File: config.mk
export PLATFORM = asap7
export DESIGN_NAME = hazard_ctrl_unit
export DESIGN_NICKNAME = d
export VERILOG_FILES = /design/src/rtl/hazard_ctrl_unit.sv
export SDC_FILE = /design/constraint.sdc
export NUM_CORES = 1
export LEC_CHECK = 0
export BUFFER_PORTS_ARGS = -buffer_cell BUFx2_ASAP7_75t_R
export CAP_MARGIN = 20
export CORE_AREA = 1 1 7.2 7.4
export CORNER = BC
export DETAILED_ROUTE_END_ITERATION = 8
export DIE_AREA = 0 0 8.2 8.4
export PLACE_DENSITY = 0.79
export REMOVE_ABC_BUFFERS = 1
export SYNTH_ARGS = -nofsm -noshare
export SYNTH_HDL_FRONTEND = slang
export SYNTH_SLANG_ARGS = --single-unit
File: constraint.sdc
# times in ps, capacitances in fF
create_clock -name clk -period 280 [get_ports clk]
set_clock_uncertainty 15 [all_clocks]
set_input_delay 56 -clock clk [delete_from_list [all_inputs] [get_ports clk]]
set_output_delay 56 -clock clk [all_outputs]
set_load 2 [all_outputs]
File: src/rtl/hazard_ctrl_unit.sv
// Pipeline hazard controller: load-use interlock, MDU front-end stall, branch flush,
// plus a saturating count of front-end stall cycles.
module hazard_ctrl_unit #(
  parameter int REG_AW   = 5,
  parameter int LOAD_LAT = 1,
  parameter int MDU_LAT  = 4,
  parameter int CNT_W    = 16
) (
  input  logic              clk,
  input  logic              rst,
  input  logic              id_ex_mem_read,
  input  logic [REG_AW-1:0] id_ex_rt,
  input  logic [REG_AW-1:0] if_id_rs,
  input  logic [REG_AW-1:0] if_id_rt,
  input  logic              if_id_uses_rt,
  input  logic              mdu_start,
  input  logic              branch_taken,
  output logic              pc_en,
  output logic              if_id_en,
  output logic              id_ex_bubble,
  output logic              if_id_flush,
  output logic              busy,
  output logic [CNT_W-1:0]  stall_cycles
);

  localparam logic [1:0] IDLE       = 2'd0;
  localparam logic [1:0] LOAD_STALL = 2'd1;
  localparam logic [1:0] MDU_BUSY   = 2'd2;

  // Four bits so the down-counter can hold MDU_LAT-1 for MDU_LAT up to 15.
  localparam int CW = 4;

  logic [1:0]       state_q, state_d;
  logic [CW-1:0]    cnt_q, cnt_d;
  logic [CNT_W-1:0] stall_cycles_q, stall_cycles_d;
  logic             hazard;

  assign hazard = id_ex_mem_read && (id_ex_rt != '0) &&
                  ((id_ex_rt == if_id_rs) || (if_id_uses_rt && (id_ex_rt == if_id_rt)));

  always_comb begin
    state_d      = state_q;
    cnt_d        = cnt_q;
    pc_en        = 1'b1;
    if_id_en     = 1'b1;
    id_ex_bubble = 1'b0;
    if_id_flush  = 1'b0;
    // Outputs hold their idle values for the whole reset window, whatever the inputs.
    if (!rst) begin
      case (state_q)
        IDLE: begin
          if (branch_taken) begin
            if_id_flush  = 1'b1;
            id_ex_bubble = 1'b1;
          end else if (hazard) begin
            pc_en        = 1'b0;
            if_id_en     = 1'b0;
            id_ex_bubble = 1'b1;
            if (LOAD_LAT > 1) begin
              state_d = LOAD_STALL;
              cnt_d   = CW'(LOAD_LAT - 1);
            end
          end else if (mdu_start) begin
            state_d = MDU_BUSY;
            cnt_d   = CW'(MDU_LAT - 1);
          end
        end
        LOAD_STALL, MDU_BUSY: begin
          pc_en        = 1'b0;
          if_id_en     = 1'b0;
          id_ex_bubble = 1'b1;
          cnt_d        = cnt_q - 1'b1;
          if (cnt_q == CW'(1)) state_d = IDLE;
        end
        default: begin
          state_d = IDLE;
          cnt_d   = '0;
        end
      endcase
    end
  end

  always_comb begin
    stall_cycles_d = stall_cycles_q;
    if (!pc_en && (stall_cycles_q != '1)) stall_cycles_d = stall_cycles_q + 1'b1;
  end

  always_ff @(posedge clk or posedge rst) begin
    if (rst) begin
      state_q        <= IDLE;
      cnt_q          <= '0;
      stall_cycles_q <= '0;
    end else begin
      state_q        <= state_d;
      cnt_q          <= cnt_d;
      stall_cycles_q <= stall_cycles_d;
    end
  end

  assign busy         = (state_q != IDLE);
  assign stall_cycles = stall_cycles_q;

endmodule
# Yosys cells after proc, flatten, opt, wreduce, memory -nomap -nowiden
# Cells that the tools add are included.
# classes
n_bitwise,1
add_sub_neg,2
n_reduce_logical,12
n_eq_ne,10
muxes,20
# ops
operator,n
"adder 16 x 1 -> 16 bit, second input constant",1
"inequality test 16 bit, second input constant",1
two-way mux 4 bit,3
equality test 5 bit,2
two-way mux 1 bit,9
two-way mux 2 bit,4
"inequality test 2 bit, second input constant",4
case mux 4 bit (2 select lines),1
AND reduction 5 bit,1
nonzero test 5 bit,1
"equality test 4 x 1 -> 1 bit, second input constant",1
logical AND 1 bit,4
case mux 1 bit (2 select lines),2
case mux 2 bit (2 select lines),1
AND reduction 4 bit,1
"subtractor 4 x 1 -> 4 bit, second input constant",1
"equality test 2 x 1 -> 1 bit, second input constant",1
"equality test 2 bit, second input constant",1
logical NOT 2 bit,1
nonzero test 2 bit,1
OR reduction 2 bit,1
logical NOT 1 bit,1
logical OR 1 bit,1
inverter 1 bit,1
# word_totals
wordCells,48
out_inout_bits,21
input_bits,21
ff_bits,22

# Logic depth before layout (Yosys ltp)
# logic_depth
word_depth,10
mapped_depth,7
ltp_nobuf,6

# Worst setup path before layout
# No wires, ideal clock.
# synth_path
path_type,in2out
from,input if_id_rt[4]
to,output pc_en
t_required_ps,209.0
path_buffers,2
arrival_time_ps,198.0
stages,7
setup_slack_ps,11.0
cell_sequence,XNOR2x2 OA211x2 AO31x2 AO21x2 BUFx6f NAND2x1 BUFx2
# synth_between
elab_chain_cells,8
# synth_rtl
element,line,rtl
start: declaration,14,"input logic [REG_AW-1:0] if_id_rt,"
equality test 5 bit,39,((id_ex_rt == if_id_rs) || (if_id_uses_rt && (id_ex_rt == if_id_rt)));
logical AND 1 bit,39,
logical OR 1 bit,39,
logical AND 1 bit,38,assign hazard = id_ex_mem_read && (id_ex_rt != '0) &&
two-way mux 1 bit (2 in a row),n/a,
case mux 1 bit (2 select lines),n/a,
two-way mux 1 bit,n/a,
end: declaration,18,"output logic pc_en,"
# No other way between the ends.

# Final worst setup path
# layout_path
from,input id_ex_rt[4]
to,output id_ex_bubble
# layout_between
elab_chain_cells,8
word_cells_on_any_way,11
cone_classes,eq/ne: 2; mux: 4; reduce/logical: 5
# layout_rtl
element,line,rtl
start: declaration,12,"input logic [REG_AW-1:0] id_ex_rt,"
equality test 5 bit,39,
logical AND 1 bit,39,
logical OR 1 bit,39,
logical AND 1 bit (*),38,
two-way mux 1 bit (*),55,end else if (hazard) begin
two-way mux 1 bit (*),52,if (branch_taken) begin
case mux 1 bit (2 select lines) (*),50,case (state_q)
two-way mux 1 bit (*),49,if (!rst) begin
end: declaration,20,"output logic id_ex_bubble,"
# Mark *: on every way between the ends. The rest lies on a longest branch, timed or not.

==> metrics.md <==
| Metric | Value |
|---|---|
| CTS tree | done |
| Total track usage | 0.0700 |
| Fmax achieved | 3750 MHz |
| Post-DP Area | 24.7 um^2 |
| Buffer count from post-CTS setup fixing | 0 |
| Worst setup margin | 13.4 ps |
| Mapped Area | 19.6 um^2 |
| Worst path arrival time | 196 ps |
| Leading cell type in the layout, fill and taps excluded | BUFx2 |
| Commonest non-fill, non-tap cells in the layout | BUFx2 (44), INVx1 (28), DFFASRHQNx1 (21), TIEHIx1 (21), XNOR2x2 (11) |
| Period utilization | 0.952 |
| GPL Wtd Cong | 0.515 |
| R2R Setup Slk | 32 ps |
| Setup Crit Path Kind | in -> out |
| Final Setup Violations | 0 |
| DIE WIDTH | 8.20 um |
| Synth Register Bits | 21 |
| Crit Path Max Fanout | 4 |
| Slew headroom | 0.845 |
| Total power | 554 uW |
| DRT iter0 DRCs | 5 |
| Routed wire length | 370 um |
| Endpoint class of the critical path | output port |
| Io pins | 42 |
| Area growth syn-to-layout | 27.8% |
| Die Height | 8.40 um |
| Core area | 38.2 um^2 |
| Num CTS Buffers | 3 |
| Area of the multi-input gates | 10.0 um^2 |
| Vias/cell | 5.72 |
| Critical Path RT | 209 ps |
| PwrDens | 22,200 nW/um^2 |
| Sequential area share after synthesis | 0.407 |
| I/O Buffers | 41 |
| Cell count after synthesis | 132 |
| Largest net degree at the start of global routing | 17 |
| RSZ-0062 raised after global routing | false |
| Maximum VDD drop | 0.00485 V |
| Setup TNS | 0 ps |
| # nets final | 219 |
| Clock tree sinks | 21 |
| Worst-Skew Late Latency | 35 ps |
| Max_cap viols | 0 |
| Actual slew at the worst max-slew pin | 49.6 ps |
| Starting Density | 0.512 |
| Drt wl/cell | 1.52 um |
| Remaining antenna violation count after routing | 0 |
| CP Launch Type | input port |
| Period minus WS final | 267 ps |
| Hold Buf Count CTS | 0 |
| Antenna diode instance count | 0 |
| CP Launch Point | id_ex_rt[4] |
| Fillcell total | 205 |
| Vias in the first global route | 1,415 |
| Clock Path Buffers | 2 |
| Fin. Hold Viols | 0 |
| Post-CTS sizing | 0 |
| Storage element area | 7.96 um^2 |
| Worst hold-check path type | in -> async |
| Share of layout cells above drive strength 1 | 0.396 |
| Status | completed |
| H-tree levels | 1 |
| Die area | 68.9 um^2 |
| DP HPWL | 322 um |
| Warnings from Yosys | 1 |
| Gr ovfl total | 0 |
| Clk root buf | BUFx2 |
| Average cell area after synthesis | 0.148 um^2 |
| Routed via count | 1,391 |
| First-pass GRT wire length | 616 um |
| Reg clk slew, reported paths | 29 ps |
| Static leakage | 0.0130 uW |
| Dpl ws | 13.2 ps |
| Final-report max-slew violation count | 0 |
| FF-to-FF End | stall_cycles[11] |
| DRT Pass-1 Iters | 2 |
| FP Rows | 23 |
| Register-to-Register Path Depth | 6 |
| Post-route cell area | 25.0 um^2 |
| Synth unique cells | 31 |
| FF-to-FF Start | stall_cycles[1] |
| DRC | 0 |
## area by class of cell
| type | instances | area share |
|---|---|---|
| tap | 46 | 0.0536 |
| clock inverter | 1 | 0.00350 |
| clock buffer | 3 | 0.00874 |
| timing repair buffer | 44 | 0.130 |
| multi-input combinational | 79 | 0.400 |
| tie | 21 | 0.0367 |
| sequential | 21 | 0.318 |
| inverter | 28 | 0.0490 |
## state kept, by name, indices dropped and copies added (netlist names)
name	cells
state_q	1
cnt_q	4
stall_cycles	16
## per-stage QoR
step           hold WS (ps)  cells  utilization
3_5_place_dp           27.2    239        0.646
5_1_grt                12.0    243        0.654
3_3_place_gp           26.1    239        0.646
4_1_cts                12.9    243        0.654
2_1_floorplan          24.9    149            -
6_report               13.1    243        0.654
## where the power goes
group | total, uW | switching (uW) | internal (uW)
clock | 55.4 | 38.3 | 17.1
combinational | 261 | 129 | 131
sequential | 238 | 57.4 | 181
## logic make-up (layout without fill, tap and decap cells)
group / Yosys count / after routing / share of synthesized area
other: 1 / 21 / 0.00223
AND/OR/NAND/NOR: 35 / 35 / 0.185
flip-flops: 21 / 21 / 0.407
XOR/XNOR: 21 / 21 / 0.179
AO/OA/AOI/OAI: 23 / 23 / 0.147
buffers and inverters: 31 / 76 / 0.0797
## layer usage
layer / GRT usage / vias up / routed length, um
M7: 0 / - / 0
M6: 0 / 0 / 0
M5: 0.0297 / 0 / 17
M4: 0.0306 / 18 / 43
M3: 0.144 / 94 / 190
M2: 0.140 / 741 / 118
M1: - / 538 / -
## worst max path at each step
stage	end	slack, ps	depth (start not counted)
after floorplan	if_id_en	28	5
after detailed placement	id_ex_bubble	13	7
final	id_ex_bubble	13	7
after CTS	id_ex_bubble	13	7
after global placement	id_ex_bubble	14	7
after global routing	id_ex_bubble	11	7
## Yosys cell counts
cell,instances,area share
AOI221x1,1,0.010
AO21x1,3,0.013
AND3x2,1,0.0052
OA21x2,6,0.031
TIEHIx1,1,0.0022
OR5x1,2,0.012
AO22x1,1,0.0067
AOI21x1,5,0.030
BUFx6f,1,0.0074
AND5x1,2,0.012
OA211x2,1,0.0060
DFFASRHQNx1,21,0.41
BUFx4f,1,0.0060
AO21x2,1,0.0052
XNOR2x1,9,0.080
XNOR2x2,11,0.090
OR4x1,3,0.016
OR3x1,2,0.0089
AOI22x1,1,0.0074
NAND2x1,1,0.0045
AO31x2,2,0.024
AND3x1,10,0.045
BUFx2,1,0.0037
AND4x2,6,0.036
INVx1,28,0.063
OAI22x1,1,0.0074
XOR2x2,1,0.0082
NOR2x1,6,0.027
AND4x1,1,0.0052
OAI21x1,1,0.0060
AND5x2,1,0.015
## critical path: stages
cell and delay (ps):
BUFx2 15, XNOR2x2 25, OA211x2 27, AO31x2 17, AO21x2 22, OA21x2 18, BUFx2 15
(Power assumes the default switching activity.)
